File: src/rtl/wb_stream_writer_if.sv
// Control, stream and Wishbone signals of the stream-to-Wishbone writer.
// Latency: none; this only bundles wires.
// Backpressure: s_valid/s_ready stream handshake; Wishbone cyc/stb held until ack_i or err_i.
interface wb_stream_writer_if #(
    parameter int WIDTH = 32,
    parameter int LEN_W = 16
);
    logic               start;
    logic [31:0]        base_addr;
    logic [LEN_W-1:0]   length;
    logic               abort;
    logic               busy;
    logic               done;
    logic               error;
    logic               s_valid;
    logic [WIDTH-1:0]   s_data;
    logic               s_ready;
    logic [31:0]        adr_o;
    logic [WIDTH-1:0]   dat_o;
    logic [WIDTH/8-1:0] sel_o;
    logic               we_o;
    logic               cyc_o;
    logic               stb_o;
    logic               ack_i;
    logic               err_i;

    // The writer side: consumes control and stream, masters the bus.
    modport master (
        input  start, base_addr, length, abort, s_valid, s_data, ack_i, err_i,
        output busy, done, error, s_ready, adr_o, dat_o, sel_o, we_o, cyc_o, stb_o
    );

    // The environment side: controller, stream source and Wishbone slave.
    modport slave (
        output start, base_addr, length, abort, s_valid, s_data, ack_i, err_i,
        input  busy, done, error, s_ready, adr_o, dat_o, sel_o, we_o, cyc_o, stb_o
    );
endinterface

File: src/rtl/wb_stream_writer.sv
// Writes a counted run of stream words to consecutive Wishbone addresses.
// Latency: 3 cycles per word with a slave that acks one cycle after stb.
// Backpressure: one word accepted per bus cycle; s_ready low while the bus cycle is open.
module wb_stream_writer #(
    parameter int WIDTH   = 32,
    parameter int LEN_W   = 16,
    parameter int TIMEOUT = 255
) (
    input  logic                clk_i,
    input  logic                rst_ni,
    wb_stream_writer_if.master  bus
);
    typedef enum logic [1:0] {
        IDLE      = 2'd0,
        WAIT_DATA = 2'd1,
        BUS       = 2'd2,
        DONE      = 2'd3
    } state_t;

    localparam int          SEL_W    = WIDTH / 8;
    localparam logic [31:0] STEP     = 32'(SEL_W);
    localparam logic [15:0] TMO_LAST = 16'(TIMEOUT - 1);

    state_t             state_q;
    state_t             state_d;
    logic [31:0]        addr_q;
    logic [WIDTH-1:0]   data_q;
    logic [LEN_W-1:0]   cnt_q;
    logic [15:0]        tmo_q;
    logic               abort_q;
    logic               error_q;

    logic               start_ok;
    logic               zero_len;
    logic               take_word;
    logic               bus_ack;
    logic               set_err;

    // Next state and one-cycle control strobes for the datapath.
    always_comb begin
        state_d   = state_q;
        start_ok  = 1'b0;
        zero_len  = 1'b0;
        take_word = 1'b0;
        bus_ack   = 1'b0;
        set_err   = 1'b0;
        case (state_q)
            IDLE: begin
                if (bus.start) begin
                    if (bus.length != '0) begin
                        start_ok = 1'b1;
                        state_d  = WAIT_DATA;
                    end else begin
                        zero_len = 1'b1;
                        state_d  = DONE;
                    end
                end
            end
            WAIT_DATA: begin
                // Abort wins over a waiting word so the word stays in the stream.
                if (bus.abort) begin
                    set_err = 1'b1;
                    state_d = DONE;
                end else if (bus.s_valid) begin
                    take_word = 1'b1;
                    state_d   = BUS;
                end
            end
            BUS: begin
                if (bus.err_i) begin
                    set_err = 1'b1;
                    state_d = DONE;
                end else if (bus.ack_i) begin
                    bus_ack = 1'b1;
                    // A pending abort still lets the write finish, then ends with error.
                    if (abort_q || bus.abort) begin
                        set_err = 1'b1;
                        state_d = DONE;
                    end else if (cnt_q == LEN_W'(1)) begin
                        state_d = DONE;
                    end else begin
                        state_d = WAIT_DATA;
                    end
                end else if (tmo_q == TMO_LAST) begin
                    set_err = 1'b1;
                    state_d = DONE;
                end
            end
            DONE: begin
                state_d = IDLE;
            end
            default: begin
                state_d = IDLE;
            end
        endcase
    end

    // State register and transfer datapath: address, data, count, timeout, abort and status.
    always_ff @(posedge clk_i) begin
        if (!rst_ni) begin
            state_q <= IDLE;
            addr_q  <= '0;
            data_q  <= '0;
            cnt_q   <= '0;
            tmo_q   <= '0;
            abort_q <= 1'b0;
            error_q <= 1'b0;
        end else begin
            state_q <= state_d;

            if (start_ok) begin
                addr_q <= bus.base_addr;
                cnt_q  <= bus.length;
            end else if (bus_ack) begin
                addr_q <= addr_q + STEP;
                cnt_q  <= cnt_q - LEN_W'(1);
            end

            if (take_word) begin
                data_q <= bus.s_data;
            end

            // Held at zero outside BUS so every bus cycle starts a fresh count.
            if (state_q != BUS) begin
                tmo_q <= '0;
            end else if (tmo_q != TMO_LAST) begin
                tmo_q <= tmo_q + 16'd1;
            end

            // Abort during a bus cycle is remembered until that cycle terminates.
            if (state_q == BUS) begin
                abort_q <= abort_q | bus.abort;
            end else begin
                abort_q <= 1'b0;
            end

            if (start_ok || zero_len) begin
                error_q <= 1'b0;
            end else if (set_err) begin
                error_q <= 1'b1;
            end
        end
    end

    assign bus.busy    = (state_q == WAIT_DATA) || (state_q == BUS);
    assign bus.done    = (state_q == DONE);
    assign bus.error   = error_q;
    assign bus.s_ready = (state_q == WAIT_DATA) && !bus.abort;
    assign bus.cyc_o   = (state_q == BUS);
    assign bus.stb_o   = (state_q == BUS);
    assign bus.we_o    = (state_q == BUS);
    assign bus.sel_o   = (state_q == BUS) ? {SEL_W{1'b1}} : {SEL_W{1'b0}};
    assign bus.adr_o   = addr_q;
    assign bus.dat_o   = data_q;
endmodule

File: src/flat_wrapper.sv
// flat-port wrapper written by rule: the top's interface ports become plain ports
module wb_stream_writer_flat 
#(
    parameter int WIDTH   = 32,
    parameter int LEN_W   = 16,
    parameter int TIMEOUT = 255
)
  (clk_i, rst_ni, bus_start, bus_base_addr, bus_length, bus_abort, bus_s_valid, bus_s_data, bus_ack_i, bus_err_i, bus_busy, bus_done, bus_error, bus_s_ready, bus_adr_o, bus_dat_o, bus_sel_o, bus_we_o, bus_cyc_o, bus_stb_o);
  wb_stream_writer_if #(.WIDTH(WIDTH), .LEN_W(LEN_W)) bus_i ();
  input  logic clk_i;
  input  logic rst_ni;
  input wire logic [$bits(bus_i.start)-1:0] bus_start;
  input wire logic [$bits(bus_i.base_addr)-1:0] bus_base_addr;
  input wire logic [$bits(bus_i.length)-1:0] bus_length;
  input wire logic [$bits(bus_i.abort)-1:0] bus_abort;
  input wire logic [$bits(bus_i.s_valid)-1:0] bus_s_valid;
  input wire logic [$bits(bus_i.s_data)-1:0] bus_s_data;
  input wire logic [$bits(bus_i.ack_i)-1:0] bus_ack_i;
  input wire logic [$bits(bus_i.err_i)-1:0] bus_err_i;
  output wire logic [$bits(bus_i.busy)-1:0] bus_busy;
  output wire logic [$bits(bus_i.done)-1:0] bus_done;
  output wire logic [$bits(bus_i.error)-1:0] bus_error;
  output wire logic [$bits(bus_i.s_ready)-1:0] bus_s_ready;
  output wire logic [$bits(bus_i.adr_o)-1:0] bus_adr_o;
  output wire logic [$bits(bus_i.dat_o)-1:0] bus_dat_o;
  output wire logic [$bits(bus_i.sel_o)-1:0] bus_sel_o;
  output wire logic [$bits(bus_i.we_o)-1:0] bus_we_o;
  output wire logic [$bits(bus_i.cyc_o)-1:0] bus_cyc_o;
  output wire logic [$bits(bus_i.stb_o)-1:0] bus_stb_o;
  assign bus_i.start = bus_start;
  assign bus_i.base_addr = bus_base_addr;
  assign bus_i.length = bus_length;
  assign bus_i.abort = bus_abort;
  assign bus_i.s_valid = bus_s_valid;
  assign bus_i.s_data = bus_s_data;
  assign bus_i.ack_i = bus_ack_i;
  assign bus_i.err_i = bus_err_i;
  assign bus_busy = bus_i.busy;
  assign bus_done = bus_i.done;
  assign bus_error = bus_i.error;
  assign bus_s_ready = bus_i.s_ready;
  assign bus_adr_o = bus_i.adr_o;
  assign bus_dat_o = bus_i.dat_o;
  assign bus_sel_o = bus_i.sel_o;
  assign bus_we_o = bus_i.we_o;
  assign bus_cyc_o = bus_i.cyc_o;
  assign bus_stb_o = bus_i.stb_o;
  wb_stream_writer #(.WIDTH(WIDTH), .LEN_W(LEN_W), .TIMEOUT(TIMEOUT)) u_core (.clk_i(clk_i), .rst_ni(rst_ni), .bus(bus_i));
endmodule
File: config.mk
export PLATFORM = ihp-sg13g2
export DESIGN_NAME = wb_stream_writer_flat
export DESIGN_NICKNAME = d
export VERILOG_FILES = /design/src/rtl/wb_stream_writer_if.sv /design/src/rtl/wb_stream_writer.sv /design/src/flat_wrapper.sv
export SDC_FILE = /design/constraint.sdc
export NUM_CORES = 1
export LEC_CHECK = 0
export ABC_AREA = 0
export BUFFER_PORTS_ARGS = -buffer_cell sg13g2_buf_2
export CORE_AREA = 18 18 151 187
export DETAILED_ROUTE_END_ITERATION = 7
export DIE_AREA = 0 0 169 205
export GPL_TIMING_DRIVEN = 0
export PLACE_DENSITY = 0.69
export SLEW_MARGIN = 20
export SYNTH_ARGS = -nofsm -noshare
export SYNTH_HDL_FRONTEND = slang
export SYNTH_SLANG_ARGS = --single-unit
File: constraint.sdc
create_clock -name clk_i -period 1.2 [get_ports clk_i]
set_input_delay 0.18 -clock clk_i [delete_from_list [all_inputs] [get_ports clk_i]]
set_output_delay 0.18 -clock clk_i [all_outputs]
set_load 0.005 [all_outputs]
==> flow_metrics.py, run 1 <==
metrics = {
    "die": {
        "ios": 162,
        "die_area_sq_mm": 0.03465,
        "fp-row-count": 44,
        "die_h_um": 205,
        "initial_core_util": 0.4405,
        "core_sq_mm": 0.02203,
        "nWellTaps": 0,
        "die_x_um": 169,
    },
    "detailed_routing": {
        "remaining_drc_errors": 0,
        "wl_per_cell_um": 26.89,
        "firstDrtPassIters": 5,
        "vias": 5756,
        "via_per_inst": 5.768,
        "ant_nets": 0,
        "drt_iter0_markers": 373,
        "routed_wl_um": 26840,
    },
    "synth": {
        "synth-warning-count": 1,
        "ys_ff_latch": 100,
        "ys.flop_type": "dfrbpq_1",
        "yosysSeqAreaShare": 0.5047,
        "synthCells": 606,
        "netlist_area_sq_mm": 0.009707,
        "syn_avg_cell_area_sq_um": 16.02,
        "ys_types": 32,
    },
    "sta": {
        "worst_slack_ns": -0.1029,
        "layout_min_cycle_time_ns": 1.303,
        "rsz0062_at_grt": "true",
        "slew_headroom": 0.8981,
        "tightest_slew_ns": 0.2555,
        "drv_fanout": 1,
        "post-route-period-util": 1.086,
        "final_max_slew_viol_count": 0,
        "hold_viol_final": 0,
        "fin_skew_ns": 0.007192,
        "fmax_mhz": 767.5,
        "setup_viol_count_final": 28,
    },
    "global_route": {
        "grt_pass1_vias": 5751,
        "grt_pass1_wl_um": 40190,
        "grt_start_max_net_pins": 17,
        "antenna_found_initial": 0,
        "grt_overflow": 0,
        "track_usage": 0.1027,
    },
    "min_path": {
        "worstHoldPathType": "in2reg",
    },
    "clocking": {
        "cts_hold_buf": 0,
        "insertion_delay_ns": 0.29,
        "cts.sink_count": 100,
        "htree_levels": 4,
        "numCtsBuffers": 17,
        "cts_tree": "done",
        "clock-root-buffer": "buf_8",
        "cts_buffer_depth": 2,
        "path_clk_slew_ns": 0.03,
    },
    "run": {
        "cap_violations": 0,
    },
    "final_layout": {
        "syn_to_final_growth_pct": 46.13,
        "layout.nets": 1072,
        "fin_util": 0.6438,
        "drive_above_1_share": 0.3106,
        "fillers": 1119,
        "n_antenna_cell": 0,
    },
    "setup_path": {
        "start_kind": "flip-flop",
        "crit_fanout": 8,
        "arrival_ns": 1.46,
        "worst_setup_path_end_kind": "flip-flop",
        "required_ns": 1.36,
        "path_class": "reg2reg",
    },
    "outcome": {
        "status": "complete, but fails checks",
        "violations": "max-fanout violations, negative setup slack",
    },
    "placed_design": {
        "numPortBuffers": 160,
        "dp_hpwl_um": 20270,
        "gp_congestion": 0.5773,
    },
    "power": {
        "cellPowerDensity_mw_per_mm2": 645.9,
        "vdd_ir_drop_max_v": 0.02468,
        "power.total_uw": 9161,
        "power.leakage_uw": 0.5860,
    },
}
[path summary, 6_finish.rpt]
path                            depth (start not counted)  slack (ns)                                 to                             start
worst max register to register                          7       -0.10  u_core.bus.adr_o[29]$_SDFFE_PN0P_  u_core.bus.adr_o[6]$_SDFFE_PN0P_
worst min-delay path                                    3        0.06   u_core.bus.dat_o[6]$_SDFFE_PN0P_                     bus_s_data[6]
worst min register to register                          2        0.31   u_core.bus.dat_o[8]$_SDFFE_PN0P_  u_core.bus.dat_o[8]$_SDFFE_PN0P_
worst max-delay path                                    7       -0.10  u_core.bus.adr_o[29]$_SDFFE_PN0P_  u_core.bus.adr_o[6]$_SDFFE_PN0P_
[synthesized netlist by cell type (13+ instances only)]
library cell	count	area [sq um]
a21oi_1	80	725.8
a22oi_1	13	141.0
buf_1	38	275.8
dfrbpq_1	100	4899
inv_1	17	92.53
nand2_1	58	420.9
nand3_1	31	281.2
nand4_1	19	206.8
nor2_1	55	399.2
nor3_1	18	163.3
o21ai_1	51	462.7
xor2_1	21	304.8
[through the flow]
stage / setup WS, ns / TNS, ns / cell area [sq um] / instances / hold WS, ns
finish: -0.1029 / -1.059 / 14190 / 998 / 0.05939
global route: -0.1600 / -4.147 / 14190 / 998 / 0.03302
CTS: -0.1153 / -1.840 / 13690 / 976 / 0.03442
detailed placement: -0.5754 / -30.60 / 12150 / 902 / 0.2970
global placement: -0.3386 / -15.76 / 11890 / 865 / 0.2916
floorplan: -0.03509 / -0.04659 / 10430 / 705 / 0.2802
[worst max-delay path: stages (launching register included)]
cell and delay [ns]:
dfrbpq_2 0.19, nand4_1 0.18, nor4_2 0.23, buf_8 0.13
buf_16 0.07, nand3_1 0.08, a221oi_1 0.18, a21oi_1 0.11
[logic make-up (layout without fill, tap and decap cells)]
group                     Yosys count  count (layout)  share of synthesized area
AOI/OAI and AO/OA                 156             156                     0.1547
xor gates and xnor gates           31              31                    0.04636
buffers and inverters              66             359                    0.04972
DFF                               100             100                     0.5047
muxes                               4               4                   0.007477
other                               1             100                  0.0007477
and+or+nand+nor                   248             248                     0.2363
[area by class of cell]
type	instances	area, sq um	share of cell area
plain buffers	44	442.7	0.03121
flip-flops and latches	100	4941	0.3483
repair buffers	266	2587	0.1824
inverters	17	105.2	0.007419
clock buffers	20	771.1	0.05436
clock inverters	12	65.32	0.004605
multi-input cells	439	4547	0.3205
tie cells	100	725.8	0.05116
[state kept, by name, summed over array words and instances, names as in the netlist]
name / flops
u_core.bus.adr_o: 32
u_core.bus.dat_o: 32
u_core.cnt_q: 16
u_core.tmo_q: 16
u_core.state_q: 2
u_core.abort_q: 1
u_core.bus.error: 1
[power by group]
part	switching, uW	internal [uW]
registers	122	4790
clock network	1050	2050
logic	616	534
[repair_timing]
| action | CTS | global route |
|---|---|---|
| endpoints found under the setup margin | 100 | 96 |
| setup buffers | 47 | 31 |
| pin swaps | 50 | 60 |
| resized for setup | 71 | 70 |
| hold endpoints to repair | 0 | 0 |
[cell usage in the layout, fill, tap and decap left out, types with 5 or more instances in the layout]
master and count:
buf_16 21, nor2_2 9, and3_1 7, nand3_1 31, a21oi_1 74, xor2_1 21
inv_1 28, buf_4 7, nand4_1 19, buf_8 12, a22oi_1 13, a221oi_1 9
and4_1 6, nor2_1 46, nand2_1 54, nor3_2 8, buf_1 92, and2_1 8
dfrbpq_2 23, a21oi_2 8, xnor2_1 10, dfrbpq_1 77, or4_1 5, nor4_2 12
buf_2 198, nand3b_1 5, o21ai_1 51, nor3_1 11, tiehi 100
[per-layer routing]
| metal | vias up | GRT usage | part of all wire | wire (um) |
|---|---|---|---|---|
| Metal3 | 212 | 0.1552 | 0.43 | 11490 |
| Metal5 | - | 0 | 0.00060 | 16 |
| Metal2 | 2642 | 0.2656 | 0.52 | 14060 |
| Metal4 | 6 | 0.003153 | 0.047 | 1271 |
| Metal1 | 2896 | - | - | - |
No activity file was read; power rests on OpenSTA's default activity.
==> run 2: changes to the inputs <==
--- a/config.mk
+++ b/config.mk
@@ -7,11 +7,11 @@
 export LEC_CHECK = 0
 export ABC_AREA = 0
 export BUFFER_PORTS_ARGS = -buffer_cell sg13g2_buf_2
-export CORE_AREA = 18 18 151 187
+export CORE_AREA = 18 18 147 181
 export DETAILED_ROUTE_END_ITERATION = 7
-export DIE_AREA = 0 0 169 205
+export DIE_AREA = 0 0 165 199
 export GPL_TIMING_DRIVEN = 0
-export PLACE_DENSITY = 0.69
+export PLACE_DENSITY = 0.74
 export SLEW_MARGIN = 20
 export SYNTH_ARGS = -nofsm -noshare
 export SYNTH_HDL_FRONTEND = slang
==> flow_metrics.py, run 2 (same netlist as run 1, synthesis figures left out) <==
metrics = {
    "final_layout": {
        "fillers": 899,
        "layout.nets": 1102,
        "fin_util": 0.7187,
        "regArea_sq_mm": 0.004937,
        "layout_common_cells": "buf_2 (189), buf_1 (119), tiehi (100)",
        "multi_input_area_sq_mm": 0.004569,
        "drive_above_1_share": 0.3064,
        "syn_to_final_growth_pct": 51.21,
        "final_common_cell": "buf_2",
        "n_antenna_cell": 0,
    },
    "outcome": {
        "status": "complete, but fails checks",
        "violations": "max-fanout violations, negative setup slack",
    },
    "sta": {
        "worst_slack_ns": -0.1282,
        "setup_viol_count_final": 38,
        "drv_fanout": 1,
        "tightest_slew_ns": 0.2781,
        "fmax_mhz": 752.9,
        "post-route-period-util": 1.107,
        "slew_headroom": 0.8891,
        "setup-tns-final_ns": -2.320,
        "rsz0062_at_grt": "true",
        "layout_min_cycle_time_ns": 1.328,
        "hold_viol_final": 0,
        "final_max_slew_viol_count": 0,
        "fin_skew_ns": 0.008231,
    },
    "clocking": {
        "htree_levels": 4,
        "clock-root-buffer": "buf_8",
        "insertion_delay_ns": 0.30,
        "cts_hold_buf": 0,
        "path_clk_slew_ns": 0.03,
        "cts_tree": "done",
        "numCtsBuffers": 17,
        "cts_buffer_depth": 2,
        "cts.sink_count": 100,
    },
    "global_route": {
        "grt_start_max_net_pins": 17,
        "antenna_found_initial": 0,
        "grt_pass1_wl_um": 40720,
        "grt_overflow": 0,
        "grt_pass1_vias": 5661,
        "track_usage": 0.1105,
    },
    "die": {
        "nWellTaps": 0,
        "ios": 162,
        "fp-row-count": 42,
        "initial_core_util": 0.4753,
        "die_h_um": 199,
        "core_sq_mm": 0.02042,
        "die_area_sq_mm": 0.03284,
        "die_x_um": 165,
    },
    "detailed_routing": {
        "drt_iter0_markers": 444,
        "firstDrtPassIters": 5,
        "routed_wl_um": 28300,
        "vias": 6082,
        "remaining_drc_errors": 0,
        "ant_nets": 0,
        "wl_per_cell_um": 27.53,
        "via_per_inst": 5.916,
    },
    "setup_path": {
        "worst_setup_path_end_kind": "flip-flop",
        "path_class": "reg2reg",
        "crit_fanout": 4,
        "start_kind": "flip-flop",
        "required_ns": 1.36,
        "arrival_ns": 1.49,
    },
    "min_path": {
        "worstHoldPathType": "in2reg",
    },
    "power": {
        "power.leakage_uw": 0.4792,
        "vdd_ir_drop_max_v": 0.01335,
        "cellPowerDensity_mw_per_mm2": 630.9,
    },
    "placed_design": {
        "dp_hpwl_um": 21150,
        "gp_congestion": 0.5855,
        "numPortBuffers": 160,
    },
    "run": {
        "cap_violations": 0,
    },
}
## run 2: cell count changes in the layout (fill, tap and decap cells not counted), moves of 4 or more
cell     before  now
buf_2       198  189
buf_8        12   19
buf_1        92  119
a21oi_1      74   68
buf_16       21   25
a21oi_2       8   14
## run 2: final timing paths
check / endpoint / from / depth (start not counted) / slack, ns
worst max-delay path: u_core.bus.adr_o[8]$_SDFFE_PN0P_ / u_core.bus.adr_o[6]$_SDFFE_PN0P_ / 9 / -0.13
worst min-delay path: u_core.bus.dat_o[19]$_SDFFE_PN0P_ / bus_s_data[19] / 3 / 0.05
worst max register to register: u_core.bus.adr_o[8]$_SDFFE_PN0P_ / u_core.bus.adr_o[6]$_SDFFE_PN0P_ / 9 / -0.13
worst min register to register: u_core.tmo_q[0]$_SDFFE_PP0P_ / u_core.tmo_q[0]$_SDFFE_PP0P_ / 1 / 0.29
## run 2: power breakdown
part,internal [uW],total [uW],switching [uW]
clock network,2050,3090,1040
registers,4790,4910,120
logic,608,1270,657
## run 2: cell type report
cell class                 instances  area share
multi-input combinational        439      0.3112
clock inverter                    12    0.004450
clock buffer                      20     0.05253
buffer                            42     0.03337
sequential                       100      0.3363
tie                              100     0.04944
timing repair buffer             298      0.2054
inverter                          17    0.007169
## run 2: metal layers
metal	wire length [um]	track usage	vias to the layer above	share of wire
Metal2	14820	0.2892	2821	0.52
Metal5	33	0	-	0.0012
Metal3	11710	0.1622	300	0.41
Metal4	1735	0.003822	6	0.061
Metal1	-	-	2955	-
## run 2: critical path: stages (launching register included)
cell and delay, ns:
dfrbpq_2 0.19, nand4_1 0.16, buf_1 0.11, buf_2 0.09
buf_1 0.07, nor4_2 0.22, buf_1 0.14, xor2_1 0.10
nor2_1 0.04, nor3_1 0.07
## run 2: stage by stage
stage                     setup slack, ns  cells  hold WS [ns]  cell area [sq um]  total power, uW
after global routing              -0.2286   1028       0.02355              14680             9525
after floorplan                  -0.03509    705        0.2802              10430             5359
after CTS                        -0.09928    992       0.03616              14010             9095
after detailed placement          -0.5765    902        0.2987              12150             5836
after global placement            -0.3521    865        0.2919              11890             5755
final                             -0.1282   1028       0.05087              14680             9261
## run 2: what timing repair did
| action | CTS | global route |
|---|---|---|
| pin swaps | 43 | 63 |
| gates cloned | 0 | 0 |
| setup buffers | 65 | 43 |
| endpoints found under the hold margin | 0 | 0 |
| resized for setup | 96 | 68 |
| setup endpoints to repair | 99 | 87 |
==> run 3: changes to the inputs <==
--- a/config.mk
+++ b/config.mk
@@ -11,6 +11,7 @@
 export DETAILED_ROUTE_END_ITERATION = 7
 export DIE_AREA = 0 0 165 199
 export GPL_TIMING_DRIVEN = 0
+export HOLD_SLACK_MARGIN = 0.06
 export PLACE_DENSITY = 0.74
 export SLEW_MARGIN = 20
 export SYNTH_ARGS = -nofsm -noshare
==> flow_metrics.py, run 3 (same netlist as run 1, synthesis figures left out) <==
metrics = {
    "detailed_routing": {
        "routed_wl_um": 29090,
        "via_per_inst": 5.851,
        "remaining_drc_errors": 0,
        "ant_nets": 0,
        "wl_per_cell_um": 27.31,
        "drt_iter0_markers": 427,
        "firstDrtPassIters": 5,
        "vias": 6231,
    },
    "global_route": {
        "grt_pass1_wl_um": 42130,
        "track_usage": 0.1143,
        "grt_overflow": 0,
        "grt_start_max_net_pins": 17,
        "antenna_found_initial": 0,
        "grt_pass1_vias": 5829,
    },
    "setup_path": {
        "worst_setup_path_end_kind": "flip-flop",
        "arrival_ns": 1.50,
        "crit_fanout": 4,
        "required_ns": 1.37,
        "path_class": "reg2reg",
        "start_kind": "flip-flop",
    },
    "sta": {
        "post-route-period-util": 1.108,
        "final_max_slew_viol_count": 0,
        "hold_slack_ns": 0.07718,
        "setup_viol_count_final": 38,
        "worst_slack_ns": -0.1295,
        "tightest_slew_ns": 0.2705,
        "rsz0062_at_grt": "true",
        "fin_skew_ns": 0.008512,
        "hold_viol_final": 0,
        "slew_headroom": 0.8921,
        "fmax_mhz": 752.2,
        "layout_min_cycle_time_ns": 1.329,
        "drv_fanout": 1,
    },
    "final_layout": {
        "layout_common_cells": "buf_2 (189), buf_1 (118), tiehi (100)",
        "n_antenna_cell": 0,
        "fillers": 839,
        "syn_to_final_growth_pct": 57.53,
        "regArea_sq_mm": 0.004937,
        "stdcell_area_sq_mm": 0.01529,
        "final_common_cell": "buf_2",
        "multi_input_area_sq_mm": 0.004569,
        "drive_above_1_share": 0.2958,
        "fin_util": 0.7488,
        "layout.nets": 1139,
    },
    "die": {
        "ios": 162,
        "nWellTaps": 0,
        "core_sq_mm": 0.02042,
        "die_h_um": 199,
        "fp-row-count": 42,
        "initial_core_util": 0.4753,
        "die_x_um": 165,
        "die_area_sq_mm": 0.03284,
    },
    "placed_design": {
        "gp_congestion": 0.5855,
        "post-place-ws_ns": -0.5765,
        "dp_hpwl_um": 21150,
        "numPortBuffers": 160,
        "placed_cell_area_sq_mm": 0.01215,
    },
    "outcome": {
        "status": "complete, but fails checks",
        "violations": "max-fanout violations, negative setup slack",
    },
    "clocking": {
        "numCtsBuffers": 17,
        "cts_tree": "done",
        "cts_buffer_depth": 2,
        "htree_levels": 4,
        "cts.sink_count": 100,
        "insertion_delay_ns": 0.30,
        "path_clk_slew_ns": 0.03,
        "clock-root-buffer": "buf_8",
    },
    "min_path": {
        "worstHoldPathType": "in2reg",
    },
    "power": {
        "power.leakage_uw": 0.4579,
        "vdd_ir_drop_max_v": 0.01323,
        "cellPowerDensity_mw_per_mm2": 610.3,
    },
    "run": {
        "cap_violations": 0,
    },
}
run 3: changes by cell type in the layout (fill, tap and decap cells not counted), sizes merged:
cell	change
dlygate4sd3	+38
buf	-1
run 3: final cells by class:
cell class	instances	area share
flip-flops and latches	100	0.3229
multi-input cells	439	0.2988
repair buffers	335	0.2373
clock buffers	20	0.05043
tie cells	100	0.04746
plain buffers	42	0.03204
inverters	17	0.006882
clock inverters	12	0.004271
run 3: report_power, final:
part | switching, uW | total, uW | internal (uW)
sequential | 122 | 4910 | 4790
combinational | 667 | 1340 | 673
clock | 1030 | 3080 | 2050
run 3: repair_timing:
action,4_1_cts,5_1_grt
endpoints found under the hold margin,38,0
hold buffers,38,0
endpoints found under the setup margin,99,87
gates resized for setup,96,68
pin swaps,43,63
setup buffers,65,42
run 3: final timing paths:
kind,startpoint,slack [ns],end,depth (start not counted)
hold reg to reg,u_core.tmo_q[0]$_SDFFE_PP0P_,0.29,u_core.tmo_q[0]$_SDFFE_PP0P_,1
setup reg to reg,u_core.bus.adr_o[6]$_SDFFE_PN0P_,-0.13,u_core.bus.adr_o[11]$_SDFFE_PN0P_,8
hold / removal,bus_s_data[3],0.08,u_core.bus.dat_o[3]$_SDFFE_PN0P_,3
setup / recovery,u_core.bus.adr_o[6]$_SDFFE_PN0P_,-0.13,u_core.bus.adr_o[11]$_SDFFE_PN0P_,8
run 3: routing by layer:
| layer | wire, um | part of all wire | global-route usage |
|---|---|---|---|
| Metal2 | 15170 | 0.52 | 0.3019 |
| Metal3 | 11890 | 0.41 | 0.1655 |
| Metal4 | 1999 | 0.069 | 0.003822 |
| Metal5 | 25 | 0.00086 | 0 |
run 3: through the flow:
| stage | total power, uW | instances | TNS, ns |
|---|---|---|---|
| 2_1_floorplan | 5359 | 705 | -0.04659 |
| 3_3_place_gp | 5755 | 865 | -14.91 |
| 3_5_place_dp | 5836 | 902 | -31.08 |
| 4_1_cts | 9171 | 1030 | -1.479 |
| 5_1_grt | 9605 | 1065 | -5.708 |
| 6_report | 9333 | 1065 | -2.278 |
run 3: critical path, cell delays in order (launching register included):
cell      delay [ns]
dfrbpq_2        0.19
nand4_1         0.16
buf_1           0.12
buf_2           0.09
buf_1           0.08
nor4_2          0.21
nor2b_2         0.20
xnor2_1         0.10
a21oi_1         0.07
